Note: the PDK is modified. The flow below ran on ASAP7 with modified .lib files, in which the cells' delays, pin capacitances and power were randomly rescaled. The results are therefore not those of the original ASAP7. The other PDK files (.lef, .gds, wire RC) are unchanged.

File: config.mk
export PLATFORM = asap7
export DESIGN_NAME = fft_bar_writer_flat
export DESIGN_NICKNAME = d
export VERILOG_FILES = /design/src/rtl/fft_bar_writer_pkg.sv /design/src/rtl/fft_bar_writer_if.sv /design/src/rtl/bar_height_regfile.sv /design/src/rtl/fft_bar_writer.sv /design/src/flat_wrapper.sv
export SDC_FILE = /design/constraint.sdc
export NUM_CORES = 1
export LEC_CHECK = 0
export BC_NLDM_LIB_FILES = /design/modified/asap7sc7p5t_AO_RVT_FF_nldm_211120.lib /design/modified/asap7sc7p5t_INVBUF_RVT_FF_nldm_220122.lib /design/modified/asap7sc7p5t_OA_RVT_FF_nldm_211120.lib /design/modified/asap7sc7p5t_SIMPLE_RVT_FF_nldm_211120.lib /design/modified/asap7sc7p5t_SEQ_RVT_FF_nldm_220123.lib
export BUFFER_PORTS_ARGS = -buffer_cell BUFx3_ASAP7_75t_R
export CORE_ASPECT_RATIO = 0.75
export CORE_MARGIN = 0.5
export CORE_UTILIZATION = 31
export CORNER = BC
export DETAILED_ROUTE_END_ITERATION = 10
export PLACE_DENSITY = 0.48
export SYNTH_ARGS = -nofsm -noshare
export SYNTH_HDL_FRONTEND = slang
export SYNTH_SLANG_ARGS = --single-unit
File: constraint.sdc
# times in ps, capacitances in fF
create_clock -name video_clk -period 290 [get_ports video_clk]
set_clock_uncertainty 10 [all_clocks]
set_input_delay 29 -clock video_clk [delete_from_list [all_inputs] [get_ports video_clk]]
set_output_delay 29 -clock video_clk [all_outputs]
set_load 0.5 [all_outputs]
File: src/rtl/fft_bar_writer_pkg.sv
// Shared definitions for the spectrum frame buffer (writer and display path).
// Holds the raster geometry, the frame-buffer address/colour widths, the colour
// code constants, the writer FSM state type and the level-to-colour helper.
package fft_bar_writer_pkg;

  localparam int H_ACTIVE   = 640;
  localparam int V_ACTIVE   = 480;
  localparam int FB_DEPTH   = 307200;
  localparam int FB_ADDR_W  = 19;
  localparam int COLOR_W    = 3;
  localparam int LEVEL_W    = 9;

  localparam logic [COLOR_W-1:0] COLOR_BLACK = 3'd0;
  localparam logic [COLOR_W-1:0] COLOR_1     = 3'd1;
  localparam logic [COLOR_W-1:0] COLOR_2     = 3'd2;
  localparam logic [COLOR_W-1:0] COLOR_3     = 3'd3;
  localparam logic [COLOR_W-1:0] COLOR_4     = 3'd4;
  localparam logic [COLOR_W-1:0] COLOR_5     = 3'd5;
  localparam logic [COLOR_W-1:0] COLOR_6     = 3'd6;
  localparam logic [COLOR_W-1:0] COLOR_7     = 3'd7;

  typedef enum logic [1:0] {
    ST_LOAD  = 2'd0,
    ST_DRAIN = 2'd1,
    ST_PAINT = 2'd2
  } state_t;

  // Colour of a lit pixel: one palette step per 64 lines of height, saturating at 7.
  function automatic logic [COLOR_W-1:0] level_to_code(input logic [LEVEL_W-1:0] level);
    logic [2:0] band;
    band = 3'(level >> 6);
    if (band >= 3'd6) begin
      return COLOR_7;
    end else begin
      return band + 3'd1;
    end
  endfunction

endpackage

File: src/rtl/fft_bar_writer_if.sv
// Bus bundle of the bar writer.
//   mag_valid/mag_ready/mag_data/mag_last : height beat stream into the writer
//   wr_en/wr_addr/wr_data                 : frame-buffer write port out of the writer
// Modport slave is the writer; modport master is the producer / buffer side.
interface fft_bar_writer_if
  import fft_bar_writer_pkg::*;
#(
  parameter int HEIGHT_W = 9
);
  logic                 mag_valid;
  logic                 mag_ready;
  logic [HEIGHT_W-1:0]  mag_data;
  logic                 mag_last;
  logic                 wr_en;
  logic [FB_ADDR_W-1:0] wr_addr;
  logic [COLOR_W-1:0]   wr_data;

  modport slave (
    input  mag_valid, mag_data, mag_last,
    output mag_ready, wr_en, wr_addr, wr_data
  );

  modport master (
    output mag_valid, mag_data, mag_last,
    input  mag_ready, wr_en, wr_addr, wr_data
  );
endinterface

File: src/rtl/bar_height_regfile.sv
// Bar height store: NUM_BARS registers of HEIGHT_W bits.
//   clk, rst_n       : clock, asynchronous active-low clear of every entry
//   i_we/i_waddr/i_wdata : synchronous single-entry write
//   i_fill/i_fill_from   : zero every entry with index >= i_fill_from (same cycle
//                          as a write to i_fill_from-1, used on a short frame)
//   i_raddr/o_rdata      : combinational read
module bar_height_regfile #(
  parameter int NUM_BARS = 64,
  parameter int HEIGHT_W = 9,
  parameter int IDX_W    = (NUM_BARS > 1) ? $clog2(NUM_BARS) : 1
) (
  input  logic                clk,
  input  logic                rst_n,
  input  logic                i_we,
  input  logic [IDX_W-1:0]    i_waddr,
  input  logic [HEIGHT_W-1:0] i_wdata,
  input  logic                i_fill,
  input  logic [IDX_W:0]      i_fill_from,
  input  logic [IDX_W-1:0]    i_raddr,
  output logic [HEIGHT_W-1:0] o_rdata
);

  logic [HEIGHT_W-1:0] r_height [NUM_BARS];

  // Height storage: explicit write wins, otherwise bulk zero-fill of the tail.
  always_ff @(posedge clk or negedge rst_n) begin
    if (!rst_n) begin
      for (int k = 0; k < NUM_BARS; k++) begin
        r_height[k] <= '0;
      end
    end else begin
      for (int k = 0; k < NUM_BARS; k++) begin
        if (i_we && (i_waddr == IDX_W'(k))) begin
          r_height[k] <= i_wdata;
        end else if (i_fill && ((IDX_W+1)'(k) >= i_fill_from)) begin
          r_height[k] <= '0;
        end else begin
          r_height[k] <= r_height[k];
        end
      end
    end
  end

  assign o_rdata = r_height[i_raddr];

endmodule

File: src/rtl/fft_bar_writer.sv
// Writer side of the bar-graph frame buffer.
// Loads one frame of bar heights from the stream, then rasterises the whole
// buffer (one write per cycle, address x + y*H_ACTIVE) as vertical bars.
//   video_clk, reset_n : clock, asynchronous active-low reset
//   bus (slave)        : height stream in, frame-buffer write port out
//   frame_ready        : sticky, a complete frame has been written
//   frame_done         : one-cycle pulse the cycle after the last write
//   busy               : high while painting
module fft_bar_writer #(
  parameter int NUM_BARS  = 64,
  parameter int BAR_WIDTH = 10,
  parameter int H_ACTIVE  = 640,
  parameter int V_ACTIVE  = 480,
  parameter int HEIGHT_W  = 9
) (
  input  logic            video_clk,
  input  logic            reset_n,
  fft_bar_writer_if.slave bus,
  output logic            frame_ready,
  output logic            frame_done,
  output logic            busy
);
  import fft_bar_writer_pkg::*;

  localparam int IDX_W = (NUM_BARS > 1) ? $clog2(NUM_BARS) : 1;
  localparam int CNT_W = IDX_W + 1;
  localparam int X_W   = $clog2(H_ACTIVE);
  localparam int Y_W   = $clog2(V_ACTIVE);
  localparam int PX_W  = (BAR_WIDTH > 1) ? $clog2(BAR_WIDTH) : 1;
  localparam logic [FB_ADDR_W-1:0] LAST_ADDR = FB_ADDR_W'(H_ACTIVE * V_ACTIVE - 1);

  state_t               r_state;
  state_t               w_next_state;
  logic                 r_mag_ready;
  logic                 r_busy;
  logic [CNT_W-1:0]     r_bar_cnt;
  logic [X_W-1:0]       r_x;
  logic [Y_W-1:0]       r_y;
  logic [PX_W-1:0]      r_px_in_bar;
  logic [IDX_W-1:0]     r_bar_idx;
  logic [FB_ADDR_W-1:0] r_addr;
  logic                 r_wr_en;
  logic [FB_ADDR_W-1:0] r_wr_addr;
  logic [COLOR_W-1:0]   r_wr_data;
  logic                 r_frame_done;
  logic                 r_frame_ready;

  logic                 w_hs;
  logic                 w_store;
  logic                 w_fill;
  logic                 w_last_px;
  logic                 w_last_write;
  logic [CNT_W-1:0]     w_fill_from;
  logic [HEIGHT_W-1:0]  w_clamped;
  logic [HEIGHT_W-1:0]  w_rd_height;
  logic [HEIGHT_W-1:0]  w_level;
  logic [COLOR_W-1:0]   w_code;

  assign w_hs         = bus.mag_valid & r_mag_ready;
  assign w_last_px    = (r_x == X_W'(H_ACTIVE - 1)) && (r_y == Y_W'(V_ACTIVE - 1));
  assign w_last_write = r_wr_en && (r_wr_addr == LAST_ADDR);
  assign w_fill_from  = r_bar_cnt + CNT_W'(1);

  bar_height_regfile #(
    .NUM_BARS (NUM_BARS),
    .HEIGHT_W (HEIGHT_W),
    .IDX_W    (IDX_W)
  ) u_regfile (
    .clk         (video_clk),
    .rst_n       (reset_n),
    .i_we        (w_store),
    .i_waddr     (r_bar_cnt[IDX_W-1:0]),
    .i_wdata     (w_clamped),
    .i_fill      (w_fill),
    .i_fill_from (w_fill_from),
    .i_raddr     (r_bar_idx),
    .o_rdata     (w_rd_height)
  );

  // Height clamp and per-pixel colour; level counts up from the bottom line.
  always_comb begin
    w_clamped = bus.mag_data;
    w_code    = COLOR_BLACK;
    if (bus.mag_data > HEIGHT_W'(V_ACTIVE)) begin
      w_clamped = HEIGHT_W'(V_ACTIVE);
    end else begin
      w_clamped = bus.mag_data;
    end
    w_level = HEIGHT_W'(V_ACTIVE - 1) - HEIGHT_W'(r_y);
    if (w_level < w_rd_height) begin
      w_code = level_to_code(LEVEL_W'(w_level));
    end else begin
      w_code = COLOR_BLACK;
    end
  end

  // Next-state logic plus store/zero-fill strobes for the height registers.
  always_comb begin
    w_next_state = r_state;
    w_store      = 1'b0;
    w_fill       = 1'b0;
    case (r_state)
      ST_LOAD: begin
        if (w_hs) begin
          w_store = 1'b1;
          if (bus.mag_last) begin
            w_fill       = 1'b1;
            w_next_state = ST_PAINT;
          end else if (r_bar_cnt == CNT_W'(NUM_BARS - 1)) begin
            w_next_state = ST_DRAIN;
          end else begin
            w_next_state = ST_LOAD;
          end
        end else begin
          w_next_state = ST_LOAD;
        end
      end
      ST_DRAIN: begin
        if (w_hs && bus.mag_last) begin
          w_next_state = ST_PAINT;
        end else begin
          w_next_state = ST_DRAIN;
        end
      end
      ST_PAINT: begin
        if (w_last_px) begin
          w_next_state = ST_LOAD;
        end else begin
          w_next_state = ST_PAINT;
        end
      end
      default: begin
        w_next_state = ST_LOAD;
      end
    endcase
  end

  // State register; ready/busy are registered copies decoded from the next state.
  always_ff @(posedge video_clk or negedge reset_n) begin
    if (!reset_n) begin
      r_state     <= ST_LOAD;
      r_mag_ready <= 1'b1;
      r_busy      <= 1'b0;
    end else begin
      r_state     <= w_next_state;
      r_mag_ready <= (w_next_state != ST_PAINT);
      r_busy      <= (w_next_state == ST_PAINT);
    end
  end

  // Count accepted bars while loading; restart at the end of each paint.
  always_ff @(posedge video_clk or negedge reset_n) begin
    if (!reset_n) begin
      r_bar_cnt <= '0;
    end else if ((r_state == ST_PAINT) && w_last_px) begin
      r_bar_cnt <= '0;
    end else if ((r_state == ST_LOAD) && w_hs) begin
      r_bar_cnt <= r_bar_cnt + CNT_W'(1);
    end else begin
      r_bar_cnt <= r_bar_cnt;
    end
  end

  // Raster walk: column/bar tracking by counting and address by accumulation,
  // so neither a divider nor a multiplier is needed.
  always_ff @(posedge video_clk or negedge reset_n) begin
    if (!reset_n) begin
      r_x         <= '0;
      r_y         <= '0;
      r_px_in_bar <= '0;
      r_bar_idx   <= '0;
      r_addr      <= '0;
    end else if (r_state == ST_PAINT) begin
      if (w_last_px) begin
        r_x         <= '0;
        r_y         <= '0;
        r_px_in_bar <= '0;
        r_bar_idx   <= '0;
        r_addr      <= '0;
      end else if (r_x == X_W'(H_ACTIVE - 1)) begin
        r_x         <= '0;
        r_y         <= r_y + Y_W'(1);
        r_px_in_bar <= '0;
        r_bar_idx   <= '0;
        r_addr      <= r_addr + FB_ADDR_W'(1);
      end else begin
        r_x    <= r_x + X_W'(1);
        r_addr <= r_addr + FB_ADDR_W'(1);
        if (r_px_in_bar == PX_W'(BAR_WIDTH - 1)) begin
          r_px_in_bar <= '0;
          r_bar_idx   <= r_bar_idx + IDX_W'(1);
        end else begin
          r_px_in_bar <= r_px_in_bar + PX_W'(1);
          r_bar_idx   <= r_bar_idx;
        end
      end
    end else begin
      r_x         <= '0;
      r_y         <= '0;
      r_px_in_bar <= '0;
      r_bar_idx   <= '0;
      r_addr      <= '0;
    end
  end

  // One-stage write pipeline and end-of-frame flags (taken off the last write).
  always_ff @(posedge video_clk or negedge reset_n) begin
    if (!reset_n) begin
      r_wr_en       <= 1'b0;
      r_wr_addr     <= '0;
      r_wr_data     <= COLOR_BLACK;
      r_frame_done  <= 1'b0;
      r_frame_ready <= 1'b0;
    end else begin
      r_wr_en       <= (r_state == ST_PAINT);
      r_wr_addr     <= (r_state == ST_PAINT) ? r_addr : '0;
      r_wr_data     <= (r_state == ST_PAINT) ? w_code : COLOR_BLACK;
      r_frame_done  <= w_last_write;
      r_frame_ready <= r_frame_ready | w_last_write;
    end
  end

  assign bus.mag_ready = r_mag_ready;
  assign bus.wr_en     = r_wr_en;
  assign bus.wr_addr   = r_wr_addr;
  assign bus.wr_data   = r_wr_data;
  assign frame_ready   = r_frame_ready;
  assign frame_done    = r_frame_done;
  assign busy          = r_busy;

endmodule

File: src/flat_wrapper.sv
// flat-port wrapper written by rule: the top's interface ports become plain ports
module fft_bar_writer_flat import fft_bar_writer_pkg::*;
#(
  parameter int NUM_BARS  = 64,
  parameter int BAR_WIDTH = 10,
  parameter int H_ACTIVE  = 640,
  parameter int V_ACTIVE  = 480,
  parameter int HEIGHT_W  = 9
)
  (video_clk, reset_n, frame_ready, frame_done, busy, bus_mag_valid, bus_mag_data, bus_mag_last, bus_mag_ready, bus_wr_en, bus_wr_addr, bus_wr_data);
  fft_bar_writer_if #(.HEIGHT_W(HEIGHT_W)) bus_i ();
  input  logic video_clk;
  input  logic reset_n;
  output logic frame_ready;
  output logic frame_done;
  output logic busy;
  input wire logic [$bits(bus_i.mag_valid)-1:0] bus_mag_valid;
  input wire logic [$bits(bus_i.mag_data)-1:0] bus_mag_data;
  input wire logic [$bits(bus_i.mag_last)-1:0] bus_mag_last;
  output wire logic [$bits(bus_i.mag_ready)-1:0] bus_mag_ready;
  output wire logic [$bits(bus_i.wr_en)-1:0] bus_wr_en;
  output wire logic [$bits(bus_i.wr_addr)-1:0] bus_wr_addr;
  output wire logic [$bits(bus_i.wr_data)-1:0] bus_wr_data;
  assign bus_i.mag_valid = bus_mag_valid;
  assign bus_i.mag_data = bus_mag_data;
  assign bus_i.mag_last = bus_mag_last;
  assign bus_mag_ready = bus_i.mag_ready;
  assign bus_wr_en = bus_i.wr_en;
  assign bus_wr_addr = bus_i.wr_addr;
  assign bus_wr_data = bus_i.wr_data;
  fft_bar_writer #(.NUM_BARS(NUM_BARS), .BAR_WIDTH(BAR_WIDTH), .H_ACTIVE(H_ACTIVE), .V_ACTIVE(V_ACTIVE), .HEIGHT_W(HEIGHT_W)) u_core (.video_clk(video_clk), .reset_n(reset_n), .bus(bus_i), .frame_ready(frame_ready), .frame_done(frame_done), .busy(busy));
endmodule
File: asap7_excerpts/config.mk
# From asap7/config.mk (excerpt)
# The design's config.mk overrides what is set with ?=.
export DONT_USE_CELLS          = *x1p*_ASAP7* *xp*_ASAP7*
export DONT_USE_CELLS          += SDF* ICG*
export IO_PLACER_H             ?= M4
export IO_PLACER_V             ?= M5
export MIN_ROUTING_LAYER       ?= M2
export MIN_CLK_ROUTING_LAYER   ?= M4
export MAX_ROUTING_LAYER       ?= M7
File: asap7_excerpts/tech.lef
# From asap7/lef/asap7_tech_1x_201209.lef (excerpt)
LAYER M1
  TYPE ROUTING ;
  DIRECTION VERTICAL ;
  PITCH 0.036 ;
  WIDTH 0.018 ;
END M1
LAYER M2
  TYPE ROUTING ;
  DIRECTION HORIZONTAL ;
  WIDTH 0.018 ;
  PITCH 0.045 0.036 ;
END M2
LAYER M3
  TYPE ROUTING ;
  DIRECTION VERTICAL ;
  PITCH 0.036 ;
  WIDTH 0.018 ;
END M3
LAYER M4
  TYPE ROUTING ;
  DIRECTION HORIZONTAL ;
  PITCH 0.048 ;
  WIDTH 0.024 ;
END M4
LAYER M5
  TYPE ROUTING ;
  DIRECTION VERTICAL ;
  PITCH 0.048 ;
  WIDTH 0.024 ;
END M5
LAYER M6
  TYPE ROUTING ;
  DIRECTION HORIZONTAL ;
  PITCH 0.064 ;
  WIDTH 0.032 ;
END M6
LAYER M7
  TYPE ROUTING ;
  DIRECTION VERTICAL ;
  PITCH 0.064 ;
  WIDTH 0.032 ;
  TYPE ROUTING ;
  DIRECTION VERTICAL ;
END M7
# From asap7/lef/asap7sc7p5t_28_R_1x_220121a.lef (excerpt)
SITE asap7sc7p5t
  CLASS CORE ;
  SIZE 0.054 BY 0.270 ;
END asap7sc7p5t
File: asap7_excerpts/setRC.tcl
# From asap7/setRC.tcl (excerpt)
# Resistance in kohm and capacitance in fF, per um of wire. Final timing uses extracted values instead.
set_layer_rc -layer M2 -resistance 4.62311E-02 -capacitance 1.84542E-01
set_layer_rc -layer M3 -resistance 3.63251E-02 -capacitance 1.53955E-01
set_layer_rc -layer M4 -resistance 2.03083E-02 -capacitance 1.89434E-01
set_layer_rc -layer M5 -resistance 1.93005E-02 -capacitance 1.71593E-01
set_layer_rc -layer M6 -resistance 1.18619E-02 -capacitance 1.76146E-01
set_layer_rc -layer M7 -resistance 1.25311E-02 -capacitance 1.47030E-01
set_wire_rc -signal -resistance 3.23151E-02 -capacitance 1.73323E-01
set_wire_rc -clock -resistance 5.13971E-02 -capacitance 1.44549E-01
File: asap7_excerpts/modified/cells.lib
/* modified .lib (not the original values) */
/* Excerpt of the modified library that the flow read. It holds, for a selection of cell families,
   the type with the most instances after synthesis of the first run. It also covers part of the
   worst setup path after layout of the first run. Some of that path's arcs have their delay table,
   with only the index points near the path's slews and loads. Of an arc's conditions, only those
   that set its delay on the path are kept. Further tables are examples, with their first few index
   points only. All files have the units and conditions of the first. Other cells, attributes and
   tables are omitted. */
/* /design/modified/asap7sc7p5t_AO_RVT_FF_nldm_211120.lib (modified) */
library (asap7sc7p5t_AO_RVT_FF_nldm_211120) {
  delay_model : table_lookup;
  capacitive_load_unit (1,ff);
  leakage_power_unit : "1pW";
  time_unit : "1ps";
  voltage_unit : "1V";
  input_threshold_pct_fall : 50;
  input_threshold_pct_rise : 50;
  nom_voltage : 0.77;
  output_threshold_pct_fall : 50;
  output_threshold_pct_rise : 50;
  slew_lower_threshold_pct_fall : 10;
  slew_lower_threshold_pct_rise : 10;
  slew_upper_threshold_pct_fall : 90;
  slew_upper_threshold_pct_rise : 90;
  lu_table_template (delay_template_7x7_x1) {
    variable_1 : input_net_transition;
    variable_2 : total_output_net_capacitance;
  }
  cell (AO21x1_ASAP7_75t_R) {
    area : 0.08748;
    leakage_power () {
      value : 45.1083;
    }
    pin (Y) {
      direction : output;
      function : "(A1 * A2) + (B)";
      max_capacitance : 46.08;
    }
    pin (A1) {
      direction : input;
      capacitance : 0.632408;
    }
    pin (A2) {
      direction : input;
      capacitance : 0.646856;
    }
    pin (B) {
      direction : input;
      capacitance : 0.647152;
    }
  }
  cell (AOI21x1_ASAP7_75t_R) {
    area : 0.11664;
    pin (Y) {
      direction : output;
      function : "(!A1 * !B) + (!A2 * !B)";
      max_capacitance : 23.04;
      timing () {
        related_pin : "A2";
        timing_sense : negative_unate;
        timing_type : combinational;
        cell_rise (delay_template_7x7_x1) {
          index_1 ("20, 40");
          index_2 ("0.36, 0.72");
          values ( \
            "5.73091, 6.45655", \
            "7.16957, 8.04401" \
          );
        }
      }
    }
    pin (A1) {
      direction : input;
      capacitance : 1.26459;
    }
    pin (A2) {
      direction : input;
      capacitance : 1.11157;
    }
    pin (B) {
      direction : input;
      capacitance : 1.26645;
    }
  }
}
/* /design/modified/asap7sc7p5t_INVBUF_RVT_FF_nldm_220122.lib (modified) */
library (asap7sc7p5t_INVBUF_RVT_FF_nldm_211120) {
  lu_table_template (delay_template_7x7_x1) {
    variable_1 : input_net_transition;
    variable_2 : total_output_net_capacitance;
  }
  cell (BUFx2_ASAP7_75t_R) {
    area : 0.0729;
    leakage_power () {
      value : 50.4476;
    }
    pin (Y) {
      direction : output;
      function : "A";
      max_capacitance : 92.16;
    }
    pin (A) {
      direction : input;
      capacitance : 0.525108;
    }
  }
  cell (BUFx3_ASAP7_75t_R) {
    area : 0.08748;
    pin (Y) {
      direction : output;
      function : "A";
      max_capacitance : 92.16;
      timing () {
        related_pin : "A";
        timing_sense : positive_unate;
        timing_type : combinational;
        cell_fall (delay_template_7x7_x1) {
          index_1 ("10, 20, 40, 80");
          index_2 ("23.04, 46.08");
          values ( \
            "18.2399, 28.4457", \
            "20.0019, 30.1969", \
            "22.835, 33.0354", \
            "26.7975, 37.0213" \
          );
        }
      }
    }
    pin (A) {
      direction : input;
      capacitance : 0.631097;
    }
  }
  cell (INVx1_ASAP7_75t_R) {
    area : 0.04374;
    leakage_power () {
      value : 20.222;
    }
    pin (Y) {
      direction : output;
      function : "!A";
      max_capacitance : 46.08;
      timing () {
        related_pin : "A";
        timing_sense : negative_unate;
        timing_type : combinational;
        cell_rise (delay_template_7x7_x1) {
          index_1 ("5, 10");
          index_2 ("0.72, 1.44, 2.88");
          values ( \
            "3.29476, 4.54755, 7.0007", \
            "4.23236, 5.61434, 8.05645" \
          );
        }
      }
    }
    pin (A) {
      direction : input;
      capacitance : 0.717902;
    }
  }
}
/* /design/modified/asap7sc7p5t_OA_RVT_FF_nldm_211120.lib (modified) */
library (asap7sc7p5t_OA_RVT_FF_nldm_211120) {
  lu_table_template (delay_template_7x7_x1) {
    variable_1 : input_net_transition;
    variable_2 : total_output_net_capacitance;
  }
  power_lut_template (power_template_7x7_x1) {
    variable_1 : input_transition_time;
    variable_2 : total_output_net_capacitance;
  }
  cell (OAI22x1_ASAP7_75t_R) {
    area : 0.1458;
    leakage_power () {
      value : 64.8421;
    }
    pin (Y) {
      direction : output;
      function : "(!A1 * !A2) + (!B1 * !B2)";
      max_capacitance : 46.08;
      timing () {
        related_pin : "A1";
        timing_sense : negative_unate;
        timing_type : combinational;
        cell_rise (delay_template_7x7_x1) {
          index_1 ("5, 10, 20");
          index_2 ("0.72, 1.44, 2.88");
          values ( \
            "4.30052, 5.44964, 7.66551", \
            "4.93561, 6.08136, 8.32439", \
            "5.86519, 7.21955, 9.64215" \
          );
        }
      }
      internal_power () {
        related_pin : "B2";
        when : "(!A1 * A2 * !B1)";
        rise_power (power_template_7x7_x1) {
          index_1 ("5, 10");
          index_2 ("0.72, 1.44, 2.88");
          values ( \
            "0.93257, 0.935046, 0.940988", \
            "0.91659, 0.917354, 0.927792" \
          );
        }
      }
    }
    pin (A1) {
      direction : input;
      capacitance : 0.850324;
    }
    pin (A2) {
      direction : input;
      capacitance : 0.947985;
    }
    pin (B1) {
      direction : input;
      capacitance : 0.784117;
    }
    pin (B2) {
      direction : input;
      capacitance : 0.886975;
    }
  }
}
/* /design/modified/asap7sc7p5t_SIMPLE_RVT_FF_nldm_211120.lib (modified) */
library (asap7sc7p5t_SIMPLE_RVT_FF_nldm_250407) {
  lu_table_template (delay_template_7x7) {
    variable_1 : input_net_transition;
    variable_2 : total_output_net_capacitance;
  }
  power_lut_template (power_template_7x7) {
    variable_1 : input_transition_time;
    variable_2 : total_output_net_capacitance;
  }
  cell (AND2x2_ASAP7_75t_R) {
    area : 0.08748;
    cell_leakage_power : 73.1116;
    leakage_power () {
      value : 73.1116;
    }
    pin (Y) {
      direction : output;
      function : "(A * B)";
      max_capacitance : 92.16;
      internal_power () {
        related_pin : "B";
        rise_power (power_template_7x7) {
          index_1 ("5, 10, 20");
          index_2 ("1.44, 2.88");
          values ( \
            "0.808464, 0.835461", \
            "0.796239, 0.819837", \
            "0.780854, 0.795451" \
          );
        }
      }
    }
    pin (A) {
      direction : input;
      capacitance : 0.441111;
    }
    pin (B) {
      direction : input;
      capacitance : 0.450069;
    }
  }
  cell (AND5x1_ASAP7_75t_R) {
    area : 0.11664;
    pin (Y) {
      direction : output;
      function : "(A * B * C * D * E)";
      max_capacitance : 368.64;
      timing () {
        related_pin : "B";
        timing_sense : positive_unate;
        timing_type : combinational;
        cell_fall (delay_template_7x7) {
          index_1 ("10, 20, 40");
          index_2 ("5.76, 11.52");
          values ( \
            "19.3208, 28.5611", \
            "21.5573, 30.7961", \
            "24.971, 34.2241" \
          );
        }
      }
    }
    pin (A) {
      direction : input;
      capacitance : 0.441309;
    }
    pin (B) {
      direction : input;
      capacitance : 0.40641;
    }
    pin (C) {
      direction : input;
      capacitance : 0.405308;
    }
    pin (D) {
      direction : input;
      capacitance : 0.405057;
    }
    pin (E) {
      direction : input;
      capacitance : 0.437116;
    }
  }
  cell (MAJx2_ASAP7_75t_R) {
    area : 0.13122;
    cell_leakage_power : 91.3443;
    leakage_power () {
      value : 91.3443;
    }
    pin (Y) {
      direction : output;
      function : "(A * B) + (A * C) + (B * C)";
      max_capacitance : 92.16;
      timing () {
        related_pin : "A";
        timing_sense : positive_unate;
        timing_type : combinational;
        cell_rise (delay_template_7x7) {
          index_1 ("5, 10");
          index_2 ("1.44, 2.88");
          values ( \
            "9.37765, 10.8285", \
            "10.1927, 11.6413" \
          );
        }
      }
    }
    pin (A) {
      direction : input;
      capacitance : 0.646887;
    }
    pin (B) {
      direction : input;
      capacitance : 1.22569;
    }
    pin (C) {
      direction : input;
      capacitance : 1.05552;
    }
  }
  cell (NAND2x1_ASAP7_75t_R) {
    area : 0.08748;
    cell_leakage_power : 65.7205;
    leakage_power () {
      value : 65.7205;
    }
    pin (Y) {
      direction : output;
      function : "(!A) + (!B)";
      max_capacitance : 46.08;
      timing () {
        related_pin : "A";
        timing_sense : negative_unate;
        timing_type : combinational;
        cell_rise (delay_template_7x7) {
          index_1 ("5, 10, 20");
          index_2 ("0.72, 1.44");
          values ( \
            "4.73051, 5.95189", \
            "5.73033, 6.959", \
            "7.49952, 8.96145" \
          );
        }
      }
    }
    pin (A) {
      direction : input;
      capacitance : 0.755286;
    }
    pin (B) {
      direction : input;
      capacitance : 0.756385;
    }
  }
  cell (NOR2x1_ASAP7_75t_R) {
    area : 0.08748;
    cell_leakage_power : 38.5332;
    leakage_power () {
      value : 38.5332;
    }
    pin (Y) {
      direction : output;
      function : "(!A * !B)";
      max_capacitance : 46.08;
      timing () {
        related_pin : "A";
        timing_sense : negative_unate;
        timing_type : combinational;
        cell_fall (delay_template_7x7) {
          index_1 ("40, 80");
          index_2 ("2.88, 5.76");
          values ( \
            "17.4773, 23.974", \
            "22.7978, 31.3215" \
          );
        }
      }
    }
    pin (A) {
      direction : input;
      capacitance : 0.871552;
    }
    pin (B) {
      direction : input;
      capacitance : 0.883352;
    }
  }
  cell (OR3x1_ASAP7_75t_R) {
    area : 0.08748;
    cell_leakage_power : 33.4911;
    leakage_power () {
      value : 33.4911;
    }
    pin (Y) {
      direction : output;
      function : "(A) + (B) + (C)";
      max_capacitance : 46.08;
    }
    pin (A) {
      direction : input;
      capacitance : 0.614473;
    }
    pin (B) {
      direction : input;
      capacitance : 0.576396;
    }
    pin (C) {
      direction : input;
      capacitance : 0.607492;
    }
  }
  cell (OR4x1_ASAP7_75t_R) {
    area : 0.10206;
    pin (Y) {
      direction : output;
      function : "(A) + (B) + (C) + (D)";
      max_capacitance : 46.08;
      timing () {
        related_pin : "A";
        timing_sense : positive_unate;
        timing_type : combinational;
        cell_fall (delay_template_7x7) {
          index_1 ("5, 10");
          index_2 ("0.72, 1.44");
          values ( \
            "21.0488, 23.8375", \
            "22.0666, 24.8591" \
          );
        }
      }
    }
    pin (A) {
      direction : input;
      capacitance : 0.617514;
    }
    pin (B) {
      direction : input;
      capacitance : 0.576826;
    }
    pin (C) {
      direction : input;
      capacitance : 0.575594;
    }
    pin (D) {
      direction : input;
      capacitance : 0.592616;
    }
  }
  cell (TIEHIx1_ASAP7_75t_R) {
    area : 0.04374;
    cell_leakage_power : 0.761064;
    leakage_power () {
      value : 0.761064;
    }
    pin (H) {
      direction : output;
      function : "1";
    }
  }
  cell (XNOR2x2_ASAP7_75t_R) {
    area : 0.16038;
    cell_leakage_power : 106.512;
    leakage_power () {
      value : 106.512;
    }
    pin (Y) {
      direction : output;
      function : "(A * B) + (!A * !B)";
      max_capacitance : 92.16;
      timing () {
        related_pin : "B";
        timing_sense : negative_unate;
        timing_type : combinational;
        when : "!A";
        cell_fall (delay_template_7x7) {
          index_1 ("20, 40");
          index_2 ("1.44, 2.88");
          values ( \
            "24.35, 26.6299", \
            "26.6757, 28.9348" \
          );
        }
      }
    }
    pin (A) {
      direction : input;
      capacitance : 1.00648;
    }
    pin (B) {
      direction : input;
      capacitance : 0.943336;
    }
  }
}
/* /design/modified/asap7sc7p5t_SEQ_RVT_FF_nldm_220123.lib (modified) */
library (asap7sc7p5t_SEQ_RVT_FF_nldm_220123) {
  lu_table_template (delay_template_7x7) {
    variable_1 : input_net_transition;
    variable_2 : total_output_net_capacitance;
  }
  power_lut_template (passive_power_template_7x1) {
    variable_1 : input_transition_time;
  }
  cell (DFFASRHQNx1_ASAP7_75t_R) {
    area : 0.37908;
    leakage_power () {
      value : 133.47;
    }
    pin (QN) {
      direction : output;
      function : "IQN";
      max_capacitance : 46.08;
      timing () {
        related_pin : "CLK";
        timing_sense : non_unate;
        timing_type : rising_edge;
        cell_rise (delay_template_7x7) {
          index_1 ("5, 10");
          index_2 ("5.76, 11.52");
          values ( \
            "48.7056, 63.0284", \
            "50.0332, 64.3882" \
          );
        }
      }
    }
    pin (CLK) {
      direction : input;
      capacitance : 0.417616;
      internal_power () {
        when : "(!D * !RESETN * !SETN * !QN)";
        rise_power (passive_power_template_7x1) {
          index_1 ("5, 10, 20");
          values ( \
            "0.36795, 0.362626, 0.357469" \
          );
        }
      }
    }
    pin (D) {
      direction : input;
      capacitance : 0.517446;
    }
    pin (RESETN) {
      direction : input;
      capacitance : 0.666414;
    }
    pin (SETN) {
      direction : input;
      capacitance : 0.966502;
    }
    ff (IQN,IQNN) {
      clear : "!SETN";
      clocked_on : "CLK";
      next_state : "!D";
      preset : "!RESETN";
    }
  }
}
# results with the modified .lib
# [Use of the excerpt's cells after synthesis of the first run]
[synth_cell_usage] lib_cell="DFFASRHQNx1" count=659 area_um2=249.814
[synth_cell_usage] lib_cell="OAI22x1" count=500 area_um2=72.900
[synth_cell_usage] lib_cell="BUFx2" count=284 area_um2=20.704
[synth_cell_usage] lib_cell="AND2x2" count=237 area_um2=20.733
[synth_cell_usage] lib_cell="AO21x1" count=227 area_um2=19.858
[synth_cell_usage] lib_cell="NAND2x1" count=202 area_um2=17.671
[synth_cell_usage] lib_cell="INVx1" count=146 area_um2=6.386
[synth_cell_usage] lib_cell="OR3x1" count=92 area_um2=8.048
[synth_cell_usage] lib_cell="NOR2x1" count=65 area_um2=5.686
[synth_cell_usage] lib_cell="OR4x1" count=25 area_um2=2.552
[synth_cell_usage] lib_cell="XNOR2x2" count=19 area_um2=3.047
[synth_cell_usage] lib_cell="AOI21x1" count=6 area_um2=0.700
[synth_cell_usage] lib_cell="MAJx2" count=2 area_um2=0.262
[synth_cell_usage] lib_cell="AND5x1" count=2 area_um2=0.233
[synth_cell_usage] lib_cell="TIEHIx1" count=1 area_um2=0.044
[synth_cell_usage] lib_cell="types not in the excerpt (21)" count=542 area_um2=63.438
[synth_cell_usage] lib_cell="total" count=3009 area_um2=492.075

# [Worst setup path after layout of the first run, arc by arc]
# Loads are pin plus wire capacitance. Wire resistance can move a delay away from a plain table lookup.
[layout_path_start] path_type="reg2reg" launch_clk_at_ps=39.6
[layout_arcs] lib_cell="DFFASRHQNx1" pins="CLK -> QN" edge_in_out="rise -> rise" input_wire_delay_ps=0.0 in_slew_ps=9.8 fanout=7 output_load_fF=6.29 arc_delay_ps=51.0 t_out_ps=90.6
[layout_arcs] lib_cell="NOR2x1" pins="A -> Y" edge_in_out="rise -> fall" input_wire_delay_ps=0.8 in_slew_ps=41.7 fanout=4 output_load_fF=4.55 arc_delay_ps=21.1 t_out_ps=112.4
[layout_arcs] lib_cell="BUFx3" pins="A -> Y" edge_in_out="fall -> fall" input_wire_delay_ps=1.2 in_slew_ps=28.0 fanout=27 output_load_fF=24.33 arc_delay_ps=13.6 t_out_ps=127.1
[layout_arcs] lib_cell="AO22x1" pins="B2 -> Y" edge_in_out="fall -> fall" input_wire_delay_ps=27.5 in_slew_ps=87.5 fanout=1 output_load_fF=0.79 arc_delay_ps=20.8 t_out_ps=175.5
[layout_arcs] lib_cell="OR3x1" pins="B -> Y" edge_in_out="fall -> fall" input_wire_delay_ps=0.1 in_slew_ps=6.3 fanout=1 output_load_fF=3.01 arc_delay_ps=25.6 t_out_ps=201.2
[layout_arcs] lib_cell="AOI21x1" pins="A2 -> Y" edge_in_out="fall -> rise" input_wire_delay_ps=0.6 in_slew_ps=20.5 fanout=1 output_load_fF=0.71 arc_delay_ps=6.5 t_out_ps=208.2
[layout_arcs] lib_cell="OR3x1" pins="C -> Y" edge_in_out="rise -> rise" input_wire_delay_ps=0.1 in_slew_ps=7.2 fanout=2 output_load_fF=4.24 arc_delay_ps=20.0 t_out_ps=228.3
[layout_arcs] lib_cell="XNOR2x2" pins="B -> Y" edge_in_out="rise -> fall" input_wire_delay_ps=1.4 in_slew_ps=28.3 fanout=2 output_load_fF=1.41 arc_delay_ps=25.2 t_out_ps=254.9
[layout_arcs] lib_cell="OR4x1" pins="A -> Y" edge_in_out="fall -> fall" input_wire_delay_ps=0.1 in_slew_ps=7.6 fanout=1 output_load_fF=0.88 arc_delay_ps=22.2 t_out_ps=277.2
[layout_arcs] lib_cell="OR3x1" pins="A -> Y" edge_in_out="fall -> fall" input_wire_delay_ps=0.1 in_slew_ps=10.4 fanout=3 output_load_fF=1.65 arc_delay_ps=21.8 t_out_ps=299.1
[layout_arcs] lib_cell="AND5x1" pins="B -> Y" edge_in_out="fall -> fall" input_wire_delay_ps=0.1 in_slew_ps=13.0 fanout=1 output_load_fF=0.67 arc_delay_ps=11.8 t_out_ps=311.0
[layout_path_end] t_arrival_ps=311.1 t_required_ps=316.1 setup_slack_ps=5.1

# results with the modified .lib
==> results of run 1 <==
## power by group
group	leakage [nW]	total (mW)	switching [mW]	internal (mW)
logic	103	7.64	2.47	5.18
registers	50.8	6.65	0.962	5.69
clock network	12.3	3.85	1.19	2.66
total	166	18.1	4.62	13.5
## cell usage after synthesis (65+ instances only)
master	n	area, um^2
AND2x2_ASAP7_75t_R	237	20.7
AND3x1_ASAP7_75t_R	84	7.35
AO21x1_ASAP7_75t_R	227	19.9
AO32x1_ASAP7_75t_R	76	8.86
BUFx2_ASAP7_75t_R	284	20.7
DFFASRHQNx1_ASAP7_75t_R	659	250
INVx1_ASAP7_75t_R	146	6.39
NAND2x1_ASAP7_75t_R	202	17.7
NOR2x1_ASAP7_75t_R	65	5.69
OA211x2_ASAP7_75t_R	107	12.5
OAI22x1_ASAP7_75t_R	500	72.9
OR3x1_ASAP7_75t_R	92	8.05
## area by class of cell
| type | instances | area [um^2] |
|---|---|---|
| tie cells | 659 | 28.8 |
| clock buffers | 52 | 19.6 |
| well taps | 318 | 9.27 |
| fillers | 7401 | 1020 |
| flip-flops and latches | 659 | 250 |
| clock inverters | 15 | 1.44 |
| inverters | 146 | 6.42 |
| multi-input cells | 1919 | 215 |
| repair buffers | 217 | 20.4 |
## stage by stage
step | TNS (ps) | std cells
2_1_floorplan | -14.8 | 3667
3_3_place_gp | 0 | 3871
3_5_place_dp | 0 | 3871
4_1_cts | 0 | 3981
5_1_grt | -1.22 | 3985
6_report | 0 | 3985
## kinds of logic (layout without fill, tap and decap cells)
| group | count (synthesis) | in the layout | share of synthesized area [%] |
|---|---|---|---|
| buf+inv | 430 | 430 | 5.51 |
| fa+ha+maj | 2 | 2 | 0.0533 |
| other cells | 1 | 659 | 0.00889 |
| simple gates | 773 | 773 | 13.9 |
| compound gates | 1114 | 1114 | 28.8 |
| xor+xnor | 30 | 30 | 0.978 |
| flops | 659 | 659 | 50.8 |
## flip-flops by register name, summed over array words and instances (netlist names)
name	count
u_core.bus.wr_data	3
u_core.r_bar_cnt	7
u_core.r_addr	19
u_core.r_px_in_bar	4
u_core.bus.wr_addr	19
u_core.r_state	1
u_core.bus.wr_en	1
u_core.r_bar_idx	6
u_core.bus.mag_ready	1
u_core.busy	1
u_core.frame_ready	1
u_core.frame_done	1
u_core.r_y	9
u_core.r_x	10
u_core.u_regfile.r_height	576
## metal layers
metal	global-route usage (%)	vias up
M3	18.6	2550
M6	0.109	2
M1	-	11600
M4	3.96	167
M7	0	-
M2	30.6	22400
M5	1.28	8
## final timing paths
kind | to | cells after the start | from
worst max-delay path | u_core.bus.wr_data[2] | 10 | u_core.r_bar_idx[1]
worst min-delay path | u_core.u_regfile.r_height[475] | 4 | bus_mag_data[7]
worst max register to register | u_core.bus.wr_data[2] | 10 | u_core.r_bar_idx[1]
worst min register to register | u_core.u_regfile.r_height[154] | 1 | u_core.u_regfile.r_height[154]
max in group asynchronous | u_core.u_regfile.r_height[482] | 8 | reset_n
min in group asynchronous | u_core.u_regfile.r_height[532] | 6 | reset_n
## worst max-delay path, cell delays in order, from the launching register on
cell and delay (ps):
DFFASRHQNx1_ASAP7_75t_R 51, NOR2x1_ASAP7_75t_R 21, BUFx3_ASAP7_75t_R 14, AO22x1_ASAP7_75t_R 21, OR3x1_ASAP7_75t_R 26, AOI21x1_ASAP7_75t_R 6, OR3x1_ASAP7_75t_R 20, XNOR2x2_ASAP7_75t_R 25
OR4x1_ASAP7_75t_R 22, OR3x1_ASAP7_75t_R 22, AND5x1_ASAP7_75t_R 12
## timing repair
item                                   4_1_cts  5_1_grt
hold buffers                                43        1
endpoints found under the hold margin      308        1
gates resized for setup                      0        2
setup endpoints to repair                    0        7
setup buffers                                0        3
==> impl_results.html, run 1 <==
<table>
<tr><th>Metric</th><th>Value</th></tr>
<tr><th colspan="2">Run status</th></tr>
<tr><td>Run status</td><td>finished, final reports clean</td></tr>
<tr><th colspan="2">Critical path</th></tr>
<tr><td>Data required time at the worst endpoint</td><td>316 ps</td></tr>
<tr><td>Arrival time of data at the critical path endpoint</td><td>311 ps</td></tr>
<tr><td>Critical Path End Type</td><td>register</td></tr>
<tr><td>Worst setup slack for register-to-register paths</td><td>5 ps</td></tr>
<tr><td>Type of the setup path with the least slack</td><td>register to register</td></tr>
<tr><td>Startpoint class of the critical path</td><td>register</td></tr>
<tr><td>Max FO, Critical Path</td><td>27</td></tr>
<tr><th colspan="2">Power and ir drop</th></tr>
<tr><td>Maximum vdd ir drop</td><td>8.26 mV</td></tr>
<tr><td>Power per cell area</td><td>32900 mW/mm^2</td></tr>
<tr><td>Leakage</td><td>166 nW</td></tr>
<tr><td>PnR Total Power</td><td>18.1 mW</td></tr>
<tr><th colspan="2">Floorplan</th></tr>
<tr><td>Std-Cell Core Area</td><td>0.00158 mm^2</td></tr>
<tr><td>Cell Rows</td><td>127</td></tr>
<tr><td>Die area</td><td>0.00167 mm^2</td></tr>
<tr><td>Die Y</td><td>35.5 um</td></tr>
<tr><td>Width of the chip</td><td>47.0 um</td></tr>
<tr><td>Boundary Pins</td><td>40</td></tr>
<tr><td>Starting Density</td><td>31.2%</td></tr>
<tr><th colspan="2">Synth</th></tr>
<tr><td>Sequential cell area fraction in the yosys report</td><td>50.8%</td></tr>
<tr><td>Mean cell area of the mapped netlist</td><td>0.164 um^2</td></tr>
<tr><td>Distinct cells, synth</td><td>36</td></tr>
<tr><td>Cells after Synth</td><td>3009</td></tr>
<tr><td>Mapped cell area</td><td>492 um^2</td></tr>
<tr><td>Number of warnings printed during yosys synthesis</td><td>1</td></tr>
<tr><td>Leading register cell type out of synthesis</td><td>DFFASRHQNx1_ASAP7_75t_R</td></tr>
<tr><td>Async set-or-reset flop fraction in the synthesized netlist</td><td>100%</td></tr>
<tr><td>Flop and latch count out of synthesis</td><td>659</td></tr>
<tr><th colspan="2">Timing</th></tr>
<tr><td>Share of the clock period used by the worst path after layout</td><td>98.3%</td></tr>
<tr><td>Total count of hold-check failures in the final report</td><td>0</td></tr>
<tr><td>Worst-case headroom to the max-slew limit</td><td>38.2%</td></tr>
<tr><td>Clock period minus worst slack</td><td>285 ps</td></tr>
<tr><td>Final number of max-transition violations</td><td>0</td></tr>
<tr><td>PnR worst setup slack</td><td>5.06 ps</td></tr>
<tr><td>Measured slew at the worst slew-check pin</td><td>198 ps</td></tr>
<tr><td>Setup repair after global routing missed its margin</td><td>true</td></tr>
<tr><td>Final setup violating endpoints</td><td>0</td></tr>
<tr><td>Max Fclk</td><td>3.51 GHz</td></tr>
<tr><td>Worst hold slack after final layout</td><td>2.87 ps</td></tr>
<tr><th colspan="2">Placement</th></tr>
<tr><td>Port Buffers</td><td>39</td></tr>
<tr><td>Post-Place Worst Slack</td><td>7.87 ps</td></tr>
<tr><td>Placed Area</td><td>526 um^2</td></tr>
<tr><td>Dpl hpwl</td><td>10600 um</td></tr>
<tr><td>Global placer's final weighted congestion</td><td>0.616</td></tr>
<tr><th colspan="2">Global routing</th></tr>
<tr><td>Remaining global-route overflow</td><td>0</td></tr>
<tr><td>First-pass GRT wire length</td><td>21700 um</td></tr>
<tr><td>Overall global routing resource usage</td><td>11.0%</td></tr>
<tr><td>Pin count of the biggest net entering global routing</td><td>132</td></tr>
<tr><td>Vias in the first global route</td><td>29100</td></tr>
<tr><th colspan="2">Drt</th></tr>
<tr><td>Per-cell via count in the routed design</td><td>9.21</td></tr>
<tr><td>Number of violations reported at the end of detailed-routing iteration 0</td><td>1037</td></tr>
<tr><td>Number of detailed-routing iterations run before antenna repair</td><td>5</td></tr>
<tr><td>DR DRC count</td><td>0</td></tr>
<tr><td>M3 Wirelength</td><td>6630 um</td></tr>
<tr><td>Total vias in the final route</td><td>36700</td></tr>
<tr><td>Routed wirelength normalized by instance count</td><td>3.94 um</td></tr>
<tr><td>M2 WL</td><td>6960 um</td></tr>
<tr><td>Antenna-violating nets left</td><td>0</td></tr>
<tr><td>M4 WL</td><td>1870 um</td></tr>
<tr><td>Wire length after detailed routing</td><td>15700 um</td></tr>
<tr><th colspan="2">Clock tree</th></tr>
<tr><td>Clock-pin slew on the worst setup and hold paths</td><td>12 ps</td></tr>
<tr><td>CTS H-Tree Depth</td><td>2</td></tr>
<tr><td>Master cell of the clock root buffer</td><td>BUFx16f_ASAP7_75t_R</td></tr>
<tr><td>Number of clock buffers inserted by TritonCTS</td><td>37</td></tr>
<tr><td>TritonCTS clock tree</td><td>done</td></tr>
<tr><td>Max Buffers Root-to-Sink</td><td>3</td></tr>
<tr><td>Sink Count</td><td>659</td></tr>
<tr><td>Later-pin clock latency in the skew report</td><td>42 ps</td></tr>
<tr><th colspan="2">Finish</th></tr>
<tr><td>Commonest cells after routing, fill and taps aside</td><td>DFFASRHQNx1_ASAP7_75t_R, TIEHIx1_ASAP7_75t_R, OAI22x1_ASAP7_75t_R, AND2x2_ASAP7_75t_R, AO21x1_ASAP7_75t_R</td></tr>
<tr><td>Net total in the final layout</td><td>3652</td></tr>
<tr><td>Utilization of the core after routing</td><td>35.0%</td></tr>
<tr><td>Final Instance Area</td><td>551 um^2</td></tr>
<tr><td>Number of antenna diodes</td><td>0</td></tr>
<tr><td>Fraction of final layout cells with drive strength greater than 1</td><td>20.6%</td></tr>
<tr><td>Syn-to-layout area delta</td><td>12.0%</td></tr>
<tr><th colspan="2">Run</th></tr>
<tr><td>Maximum Capacitance Violations</td><td>0</td></tr>
<tr><th colspan="2">Min path</th></tr>
<tr><td>Path category of the worst min-delay check</td><td>primary input to register</td></tr>
</table>
No activity file was read; power rests on OpenSTA's default activity.
==> run 2, diff against run 1 <==
--- a/config.mk
+++ b/config.mk
@@ -5,6 +5,7 @@
 export SDC_FILE = /design/constraint.sdc
 export NUM_CORES = 1
 export LEC_CHECK = 0
+export ABC_AREA = 1
 export BC_NLDM_LIB_FILES = /design/modified/asap7sc7p5t_AO_RVT_FF_nldm_211120.lib /design/modified/asap7sc7p5t_INVBUF_RVT_FF_nldm_220122.lib /design/modified/asap7sc7p5t_OA_RVT_FF_nldm_211120.lib /design/modified/asap7sc7p5t_SIMPLE_RVT_FF_nldm_211120.lib /design/modified/asap7sc7p5t_SEQ_RVT_FF_nldm_220123.lib
 export BUFFER_PORTS_ARGS = -buffer_cell BUFx3_ASAP7_75t_R
 export CORE_ASPECT_RATIO = 0.75
@@ -12,7 +13,7 @@
 export CORE_UTILIZATION = 31
 export CORNER = BC
 export DETAILED_ROUTE_END_ITERATION = 10
-export PLACE_DENSITY = 0.48
+export PLACE_DENSITY = 0.46
 export SYNTH_ARGS = -nofsm -noshare
 export SYNTH_HDL_FRONTEND = slang
 export SYNTH_SLANG_ARGS = --single-unit
==> constraint.sdc (replaced) <==
# times in ps, capacitances in fF
create_clock -name video_clk -period 280 [get_ports video_clk]
set_clock_uncertainty 10 [all_clocks]
set_input_delay 28 -clock video_clk [delete_from_list [all_inputs] [get_ports video_clk]]
set_output_delay 28 -clock video_clk [all_outputs]
set_load 0.5 [all_outputs]
# results with the modified .lib
==> run 2 against run 1 <==
The run now ends with setup timing unresolved. Total power is 61% lower. Cell area is 11% higher. Via count is 13% higher. Largest cell class is now multi-input gates.
==> impl_results.html, run 2 <==
<table>
<tr><th>Metric</th><th>Value</th></tr>
<tr><th colspan="2">Critical path</th></tr>
<tr><td>Critical Path End Type</td><td>register (unchanged)</td></tr>
<tr><td>Longest individual stage delay on the worst path</td><td>40 ps (was 51 ps)</td></tr>
<tr><td>Max stage delay cell, worst path</td><td>DFFASRHQNx1_ASAP7_75t_R (unchanged)</td></tr>
<tr><td>Reg2reg start</td><td>u_core.r_bar_idx[0] (was u_core.r_bar_idx[1])</td></tr>
<tr><td>Cell family with the largest share of critical-path delay</td><td>simple AND/OR/NAND/NOR gates (unchanged)</td></tr>
<tr><td>Type of the setup path with the least slack</td><td>register to register (unchanged)</td></tr>
<tr><td>Most numerous cell on the critical path</td><td>OAI21x1_ASAP7_75t_R (was OR3x1_ASAP7_75t_R)</td></tr>
<tr><td>Data required time at the worst endpoint</td><td>301 ps (was 316 ps)</td></tr>
<tr><td>Cell breakdown of the critical path</td><td>BUFx6f, BUFx6f, NAND2x1, AOI21x1, OAI21x1, AOI21x1, OAI21x1, INVx1, OAI21x1, NAND3x1, NAND2x1, INVx1, NAND2x1, NOR2x1, OAI21x1, NAND3x1, INVx1 (was NOR2x1, BUFx3, AO22x1, OR3x1, AOI21x1, OR3x1, XNOR2x2, OR4x1, OR3x1, AND5x1)</td></tr>
<tr><td>Critical Path Stages</td><td>17 (was 10)</td></tr>
<tr><td>Max FO, Critical Path</td><td>66 (was 27)</td></tr>
<tr><td>Arrival time of data at the critical path endpoint</td><td>303 ps (was 311 ps)</td></tr>
<tr><td>Number of cells on the worst reg-to-reg path</td><td>17 (was 10)</td></tr>
<tr><td>Startpoint class of the critical path</td><td>register (unchanged)</td></tr>
<tr><td>Reg2Reg Capture Point</td><td>u_core.bus.wr_data[1] (was u_core.bus.wr_data[2])</td></tr>
<tr><td>Worst setup slack for register-to-register paths</td><td>-2 ps (was 5 ps)</td></tr>
<tr><td>Buffers &amp; Inverters on Critical Path</td><td>5 (was 1)</td></tr>
<tr><th colspan="2">Synth</th></tr>
<tr><td>Synth top cells by count</td><td>DFFASRHQNx1_ASAP7_75t_R, INVx1_ASAP7_75t_R, NOR2x1_ASAP7_75t_R, NAND2x1_ASAP7_75t_R, OAI21x1_ASAP7_75t_R (was DFFASRHQNx1_ASAP7_75t_R, OAI22x1_ASAP7_75t_R, BUFx2_ASAP7_75t_R, AND2x2_ASAP7_75t_R, AO21x1_ASAP7_75t_R)</td></tr>
<tr><td>Leading cell types by total area after synthesis</td><td>DFFASRHQNx1_ASAP7_75t_R, OAI21x1_ASAP7_75t_R, NOR2x1_ASAP7_75t_R (was DFFASRHQNx1_ASAP7_75t_R, OAI22x1_ASAP7_75t_R, AND2x2_ASAP7_75t_R)</td></tr>
<tr><td>Number of warnings printed during yosys synthesis</td><td>1 (unchanged)</td></tr>
<tr><td>Async set-or-reset flop fraction in the synthesized netlist</td><td>100% (unchanged)</td></tr>
<tr><td>Sequential cell area fraction in the yosys report</td><td>45.5% (was 50.8%)</td></tr>
<tr><td>Distinct cells, synth</td><td>38 (was 36)</td></tr>
<tr><td>Mean cell area of the mapped netlist</td><td>0.142 um^2 (was 0.164 um^2)</td></tr>
<tr><td>Flop and latch count out of synthesis</td><td>659 (unchanged)</td></tr>
<tr><td>Post-synth top area share</td><td>45.5% (was 50.8%)</td></tr>
<tr><td>Leading register cell type out of synthesis</td><td>DFFASRHQNx1_ASAP7_75t_R (unchanged)</td></tr>
<tr><td>Cells after Synth</td><td>3858 (was 3009)</td></tr>
<tr><td>Most frequently used cell type in the post-synthesis netlist</td><td>DFFASRHQNx1_ASAP7_75t_R (unchanged)</td></tr>
<tr><td>Largest area contributor in the netlist</td><td>DFFASRHQNx1_ASAP7_75t_R (unchanged)</td></tr>
<tr><td>Mapped cell area</td><td>550 um^2 (was 492 um^2)</td></tr>
<tr><th colspan="2">Finish</th></tr>
<tr><td>Total area of multi-input combinational cells</td><td>253 um^2 (was 215 um^2)</td></tr>
<tr><td>Number of antenna diodes</td><td>0 (unchanged)</td></tr>
<tr><td>Reg with most FFs</td><td>u_core.u_regfile.r_height (unchanged)</td></tr>
<tr><td>Filler cells</td><td>8537 (was 7401)</td></tr>
<tr><td>Final Instance Area</td><td>610 um^2 (was 551 um^2)</td></tr>
<tr><td>Utilization of the core after routing</td><td>34.7% (was 35.0%)</td></tr>
<tr><td>Number of flip-flops under the largest register name</td><td>576 (unchanged)</td></tr>
<tr><td>Final cell count without fillers</td><td>4862 (was 3985)</td></tr>
<tr><td>Net total in the final layout</td><td>4511 (was 3652)</td></tr>
<tr><td>Syn-to-layout area delta</td><td>10.9% (was 12.0%)</td></tr>
<tr><td>Fraction of final layout cells with drive strength greater than 1</td><td>9.94% (was 20.6%)</td></tr>
<tr><td>Commonest cells after routing, fill and taps aside</td><td>DFFASRHQNx1_ASAP7_75t_R, TIEHIx1_ASAP7_75t_R, INVx1_ASAP7_75t_R, NOR2x1_ASAP7_75t_R, NAND2x1_ASAP7_75t_R (was DFFASRHQNx1_ASAP7_75t_R, TIEHIx1_ASAP7_75t_R, OAI22x1_ASAP7_75t_R, AND2x2_ASAP7_75t_R, AO21x1_ASAP7_75t_R)</td></tr>
<tr><td>Area used by sequential logic in the layout</td><td>250 um^2 (unchanged)</td></tr>
<tr><th colspan="2">Timing</th></tr>
<tr><td>Final setup violating endpoints</td><td>3 (was 0)</td></tr>
<tr><td>Share of the clock period used by the worst path after layout</td><td>101% (was 98.3%)</td></tr>
<tr><td>Total count of hold-check failures in the final report</td><td>0 (unchanged)</td></tr>
<tr><td>Final number of max-transition violations</td><td>0 (unchanged)</td></tr>
<tr><td>Worst-case headroom to the max-slew limit</td><td>23.2% (was 38.2%)</td></tr>
<tr><td>Setup repair after global routing missed its margin</td><td>false (was true)</td></tr>
<tr><td>PnR worst setup slack</td><td>-1.89 ps (was 5.06 ps)</td></tr>
<tr><td>Measured slew at the worst slew-check pin</td><td>246 ps (was 198 ps)</td></tr>
<tr><td>Sum Neg Setup Slack</td><td>-4.61 ps (was 0 ps)</td></tr>
<tr><td>Clock period minus worst slack</td><td>282 ps (was 285 ps)</td></tr>
<tr><td>Max Fclk</td><td>3.55 GHz (was 3.51 GHz)</td></tr>
<tr><td>Worst hold slack after final layout</td><td>6.71 ps (was 2.87 ps)</td></tr>
<tr><th colspan="2">Power and ir drop</th></tr>
<tr><td>Share of total power consumed by net switching</td><td>20.8% (was 25.5%)</td></tr>
<tr><td>PnR Total Power</td><td>7.07 mW (was 18.1 mW)</td></tr>
<tr><td>Clock Power Share</td><td>57.6% (was 21.2%)</td></tr>
<tr><td>Internal power contribution</td><td>5.60 mW (was 13.5 mW)</td></tr>
<tr><td>Power per cell area</td><td>11600 mW/mm^2 (was 32900 mW/mm^2)</td></tr>
<tr><td>Net Sw Power</td><td>1.47 mW (was 4.62 mW)</td></tr>
<tr><td>Leakage</td><td>228 nW (was 166 nW)</td></tr>
<tr><td>Maximum vdd ir drop</td><td>11.6 mV (was 8.26 mV)</td></tr>
<tr><td>Combinational cell fraction of total power</td><td>4.0% (was 42.1%)</td></tr>
<tr><td>Sequential cell fraction of total power</td><td>38.5% (was 36.7%)</td></tr>
<tr><th colspan="2">Drt</th></tr>
<tr><td>Number of violations reported at the end of detailed-routing iteration 0</td><td>1001 (was 1037)</td></tr>
<tr><td>Antenna-violating nets left</td><td>0 (unchanged)</td></tr>
<tr><td>Routed wirelength normalized by instance count</td><td>3.72 um (was 3.94 um)</td></tr>
<tr><td>Wire length after detailed routing</td><td>18100 um (was 15700 um)</td></tr>
<tr><td>Per-cell via count in the routed design</td><td>8.50 (was 9.21)</td></tr>
<tr><td>Total vias in the final route</td><td>41300 (was 36700)</td></tr>
<tr><td>Number of detailed-routing iterations run before antenna repair</td><td>4 (was 5)</td></tr>
<tr><td>DR DRC count</td><td>0 (unchanged)</td></tr>
<tr><th colspan="2">Clock tree</th></tr>
<tr><td>TritonCTS clock tree</td><td>done (unchanged)</td></tr>
<tr><td>Clock-pin slew on the worst setup and hold paths</td><td>16 ps (was 12 ps)</td></tr>
<tr><td>Sink Count</td><td>659 (unchanged)</td></tr>
<tr><td>Number of setup buffers added after CTS</td><td>0 (unchanged)</td></tr>
<tr><td>Max Buffers Root-to-Sink</td><td>3 (unchanged)</td></tr>
<tr><td>Master cell of the clock root buffer</td><td>BUFx16f_ASAP7_75t_R (unchanged)</td></tr>
<tr><td>Later-pin clock latency in the skew report</td><td>44 ps (was 42 ps)</td></tr>
<tr><td>Number of clock buffers inserted by TritonCTS</td><td>38 (was 37)</td></tr>
<tr><td>CTS H-Tree Depth</td><td>2 (unchanged)</td></tr>
<tr><th colspan="2">Placement</th></tr>
<tr><td>Placed cell count</td><td>4746 (was 3871)</td></tr>
<tr><td>Port Buffers</td><td>39 (unchanged)</td></tr>
<tr><td>Dpl hpwl</td><td>12200 um (was 10600 um)</td></tr>
<tr><td>Post-Place Worst Slack</td><td>35.2 ps (was 7.87 ps)</td></tr>
<tr><td>Placed Area</td><td>585 um^2 (was 526 um^2)</td></tr>
<tr><td>Global placer's final weighted congestion</td><td>0.597 (was 0.616)</td></tr>
<tr><th colspan="2">Run status</th></tr>
<tr><td>Failing checks</td><td>setup timing</td></tr>
<tr><td>Run status</td><td>complete, but fails checks (was finished, final reports clean)</td></tr>
<tr><th colspan="2">Min path</th></tr>
<tr><td>Hold worst-path end</td><td>u_core.u_regfile.r_height[339] (was u_core.u_regfile.r_height[475])</td></tr>
<tr><td>Path category of the worst min-delay check</td><td>primary input to register (unchanged)</td></tr>
<tr><td>Number of instances on the worst hold path</td><td>5 (was 4)</td></tr>
<tr><td>Hold path startpoint</td><td>bus_mag_data[6] (was bus_mag_data[7])</td></tr>
<tr><th colspan="2">Floorplan</th></tr>
<tr><td>Die Y</td><td>37.5 um (was 35.5 um)</td></tr>
<tr><td>Cell Rows</td><td>134 (was 127)</td></tr>
<tr><td>Die area</td><td>0.00186 mm^2 (was 0.00167 mm^2)</td></tr>
<tr><td>Width of the chip</td><td>49.6 um (was 47.0 um)</td></tr>
<tr><td>Starting Density</td><td>31.3% (was 31.2%)</td></tr>
<tr><td>Std-Cell Core Area</td><td>0.00176 mm^2 (was 0.00158 mm^2)</td></tr>
<tr><td>Boundary Pins</td><td>40 (unchanged)</td></tr>
<tr><th colspan="2">Global routing</th></tr>
<tr><td>Remaining global-route overflow</td><td>0 (unchanged)</td></tr>
<tr><td>Overall global routing resource usage</td><td>11.4% (was 11.0%)</td></tr>
<tr><td>Pin count of the biggest net entering global routing</td><td>84 (was 132)</td></tr>
<tr><td>Vias in the first global route</td><td>34000 (was 29100)</td></tr>
<tr><td>First-pass GRT wire length</td><td>25100 um (was 21700 um)</td></tr>
<tr><th colspan="2">Run</th></tr>
<tr><td>Maximum Capacitance Violations</td><td>0 (unchanged)</td></tr>
</table>
-- run 2: changes by cell type in the layout (fill, tap and decap cells not counted), sizes merged, moves of 26 or more --
cell,delta
AO32,+153
OR2,-46
INV,+431
AOI21,+244
NOR2,+333
NAND2,+197
AO21,-110
OAI22,-275
OA211,-100
AO221,-26
AND2,-174
NAND3,+34
OAI21,+345
OR3,-92
-- run 2: worst max path at each step --
stage	startpoint	to
2_1_floorplan	u_core.r_bar_cnt[0]	u_core.u_regfile.r_height[126]
3_3_place_gp	u_core.r_bar_idx[0]	u_core.bus.wr_data[0]
3_5_place_dp	u_core.r_bar_idx[0]	u_core.bus.wr_data[2]
4_1_cts	u_core.r_bar_idx[0]	u_core.bus.wr_data[1]
5_1_grt	u_core.r_bar_idx[0]	u_core.bus.wr_data[1]
6_report	u_core.r_bar_idx[0]	u_core.bus.wr_data[1]
-- run 2: power groups by stage --
stage / clock (mW) / sequential (mW) / combinational (mW)
2_1_floorplan: 0 / 2.77 / 0.134
6_report: 4.07 / 2.72 / 0.281
3_3_place_gp: 0 / 2.77 / 0.263
3_5_place_dp: 0 / 2.77 / 0.263
5_1_grt: 4.19 / 2.71 / 0.301
4_1_cts: 4.09 / 2.72 / 0.280
-- run 2: cells by family after synthesis --
group | after synthesis | synth area share [%]
other | 1 | 0.00796
AOI/OAI and AO/OA | 1326 | 28.9
adders and majority gates | 1 | 0.0239
and+or+nand+nor | 997 | 16.8
buffers and inverters | 864 | 8.50
xor gates and xnor gates | 10 | 0.294
DFF | 659 | 45.5
-- run 2: cell type report --
| class | count | share of cell area (%) |
|---|---|---|
| clock buffers | 59 | 3.37 |
| clock inverters | 9 | 0.151 |
| inverters | 583 | 4.23 |
| multi-input cells | 2334 | 41.5 |
| flip-flops and latches | 659 | 41.0 |
| well taps | 336 | 1.61 |
| tie cells | 659 | 4.73 |
| repair buffers | 223 | 3.43 |
-- run 2: metal layers --
layer | share of wire, % | wire length, um | track usage, % | vias up
M7 | 0 | 0 | 0 | -
M6 | 0 | 0 | 0 | 0
M5 | 1.1 | 195 | 1.01 | 2
M4 | 11 | 1930 | 3.56 | 182
M3 | 44 | 7880 | 20.5 | 2525
M2 | 45 | 8070 | 31.3 | 25000
M1 | - | - | - | 13600
-- run 2: worst register-to-register path, stage delays in order (launching register included) --
cell                     delay [ps]
DFFASRHQNx1_ASAP7_75t_R          40
BUFx6f_ASAP7_75t_R               11
BUFx6f_ASAP7_75t_R               13
NAND2x1_ASAP7_75t_R             103
AOI21x1_ASAP7_75t_R               7
OAI21x1_ASAP7_75t_R               8
AOI21x1_ASAP7_75t_R              10
OAI21x1_ASAP7_75t_R              10
INVx1_ASAP7_75t_R                 4
OAI21x1_ASAP7_75t_R               6
NAND3x1_ASAP7_75t_R               5
NAND2x1_ASAP7_75t_R               6
INVx1_ASAP7_75t_R                 4
NAND2x1_ASAP7_75t_R               6
NOR2x1_ASAP7_75t_R                7
OAI21x1_ASAP7_75t_R              10
NAND3x1_ASAP7_75t_R               7
INVx1_ASAP7_75t_R                 4
-- run 2: timing repair --
item	CTS	global route
endpoints found under the setup margin	0	0
hold buffers	48	0
hold endpoints to repair	377	0
gates resized for setup	0	0
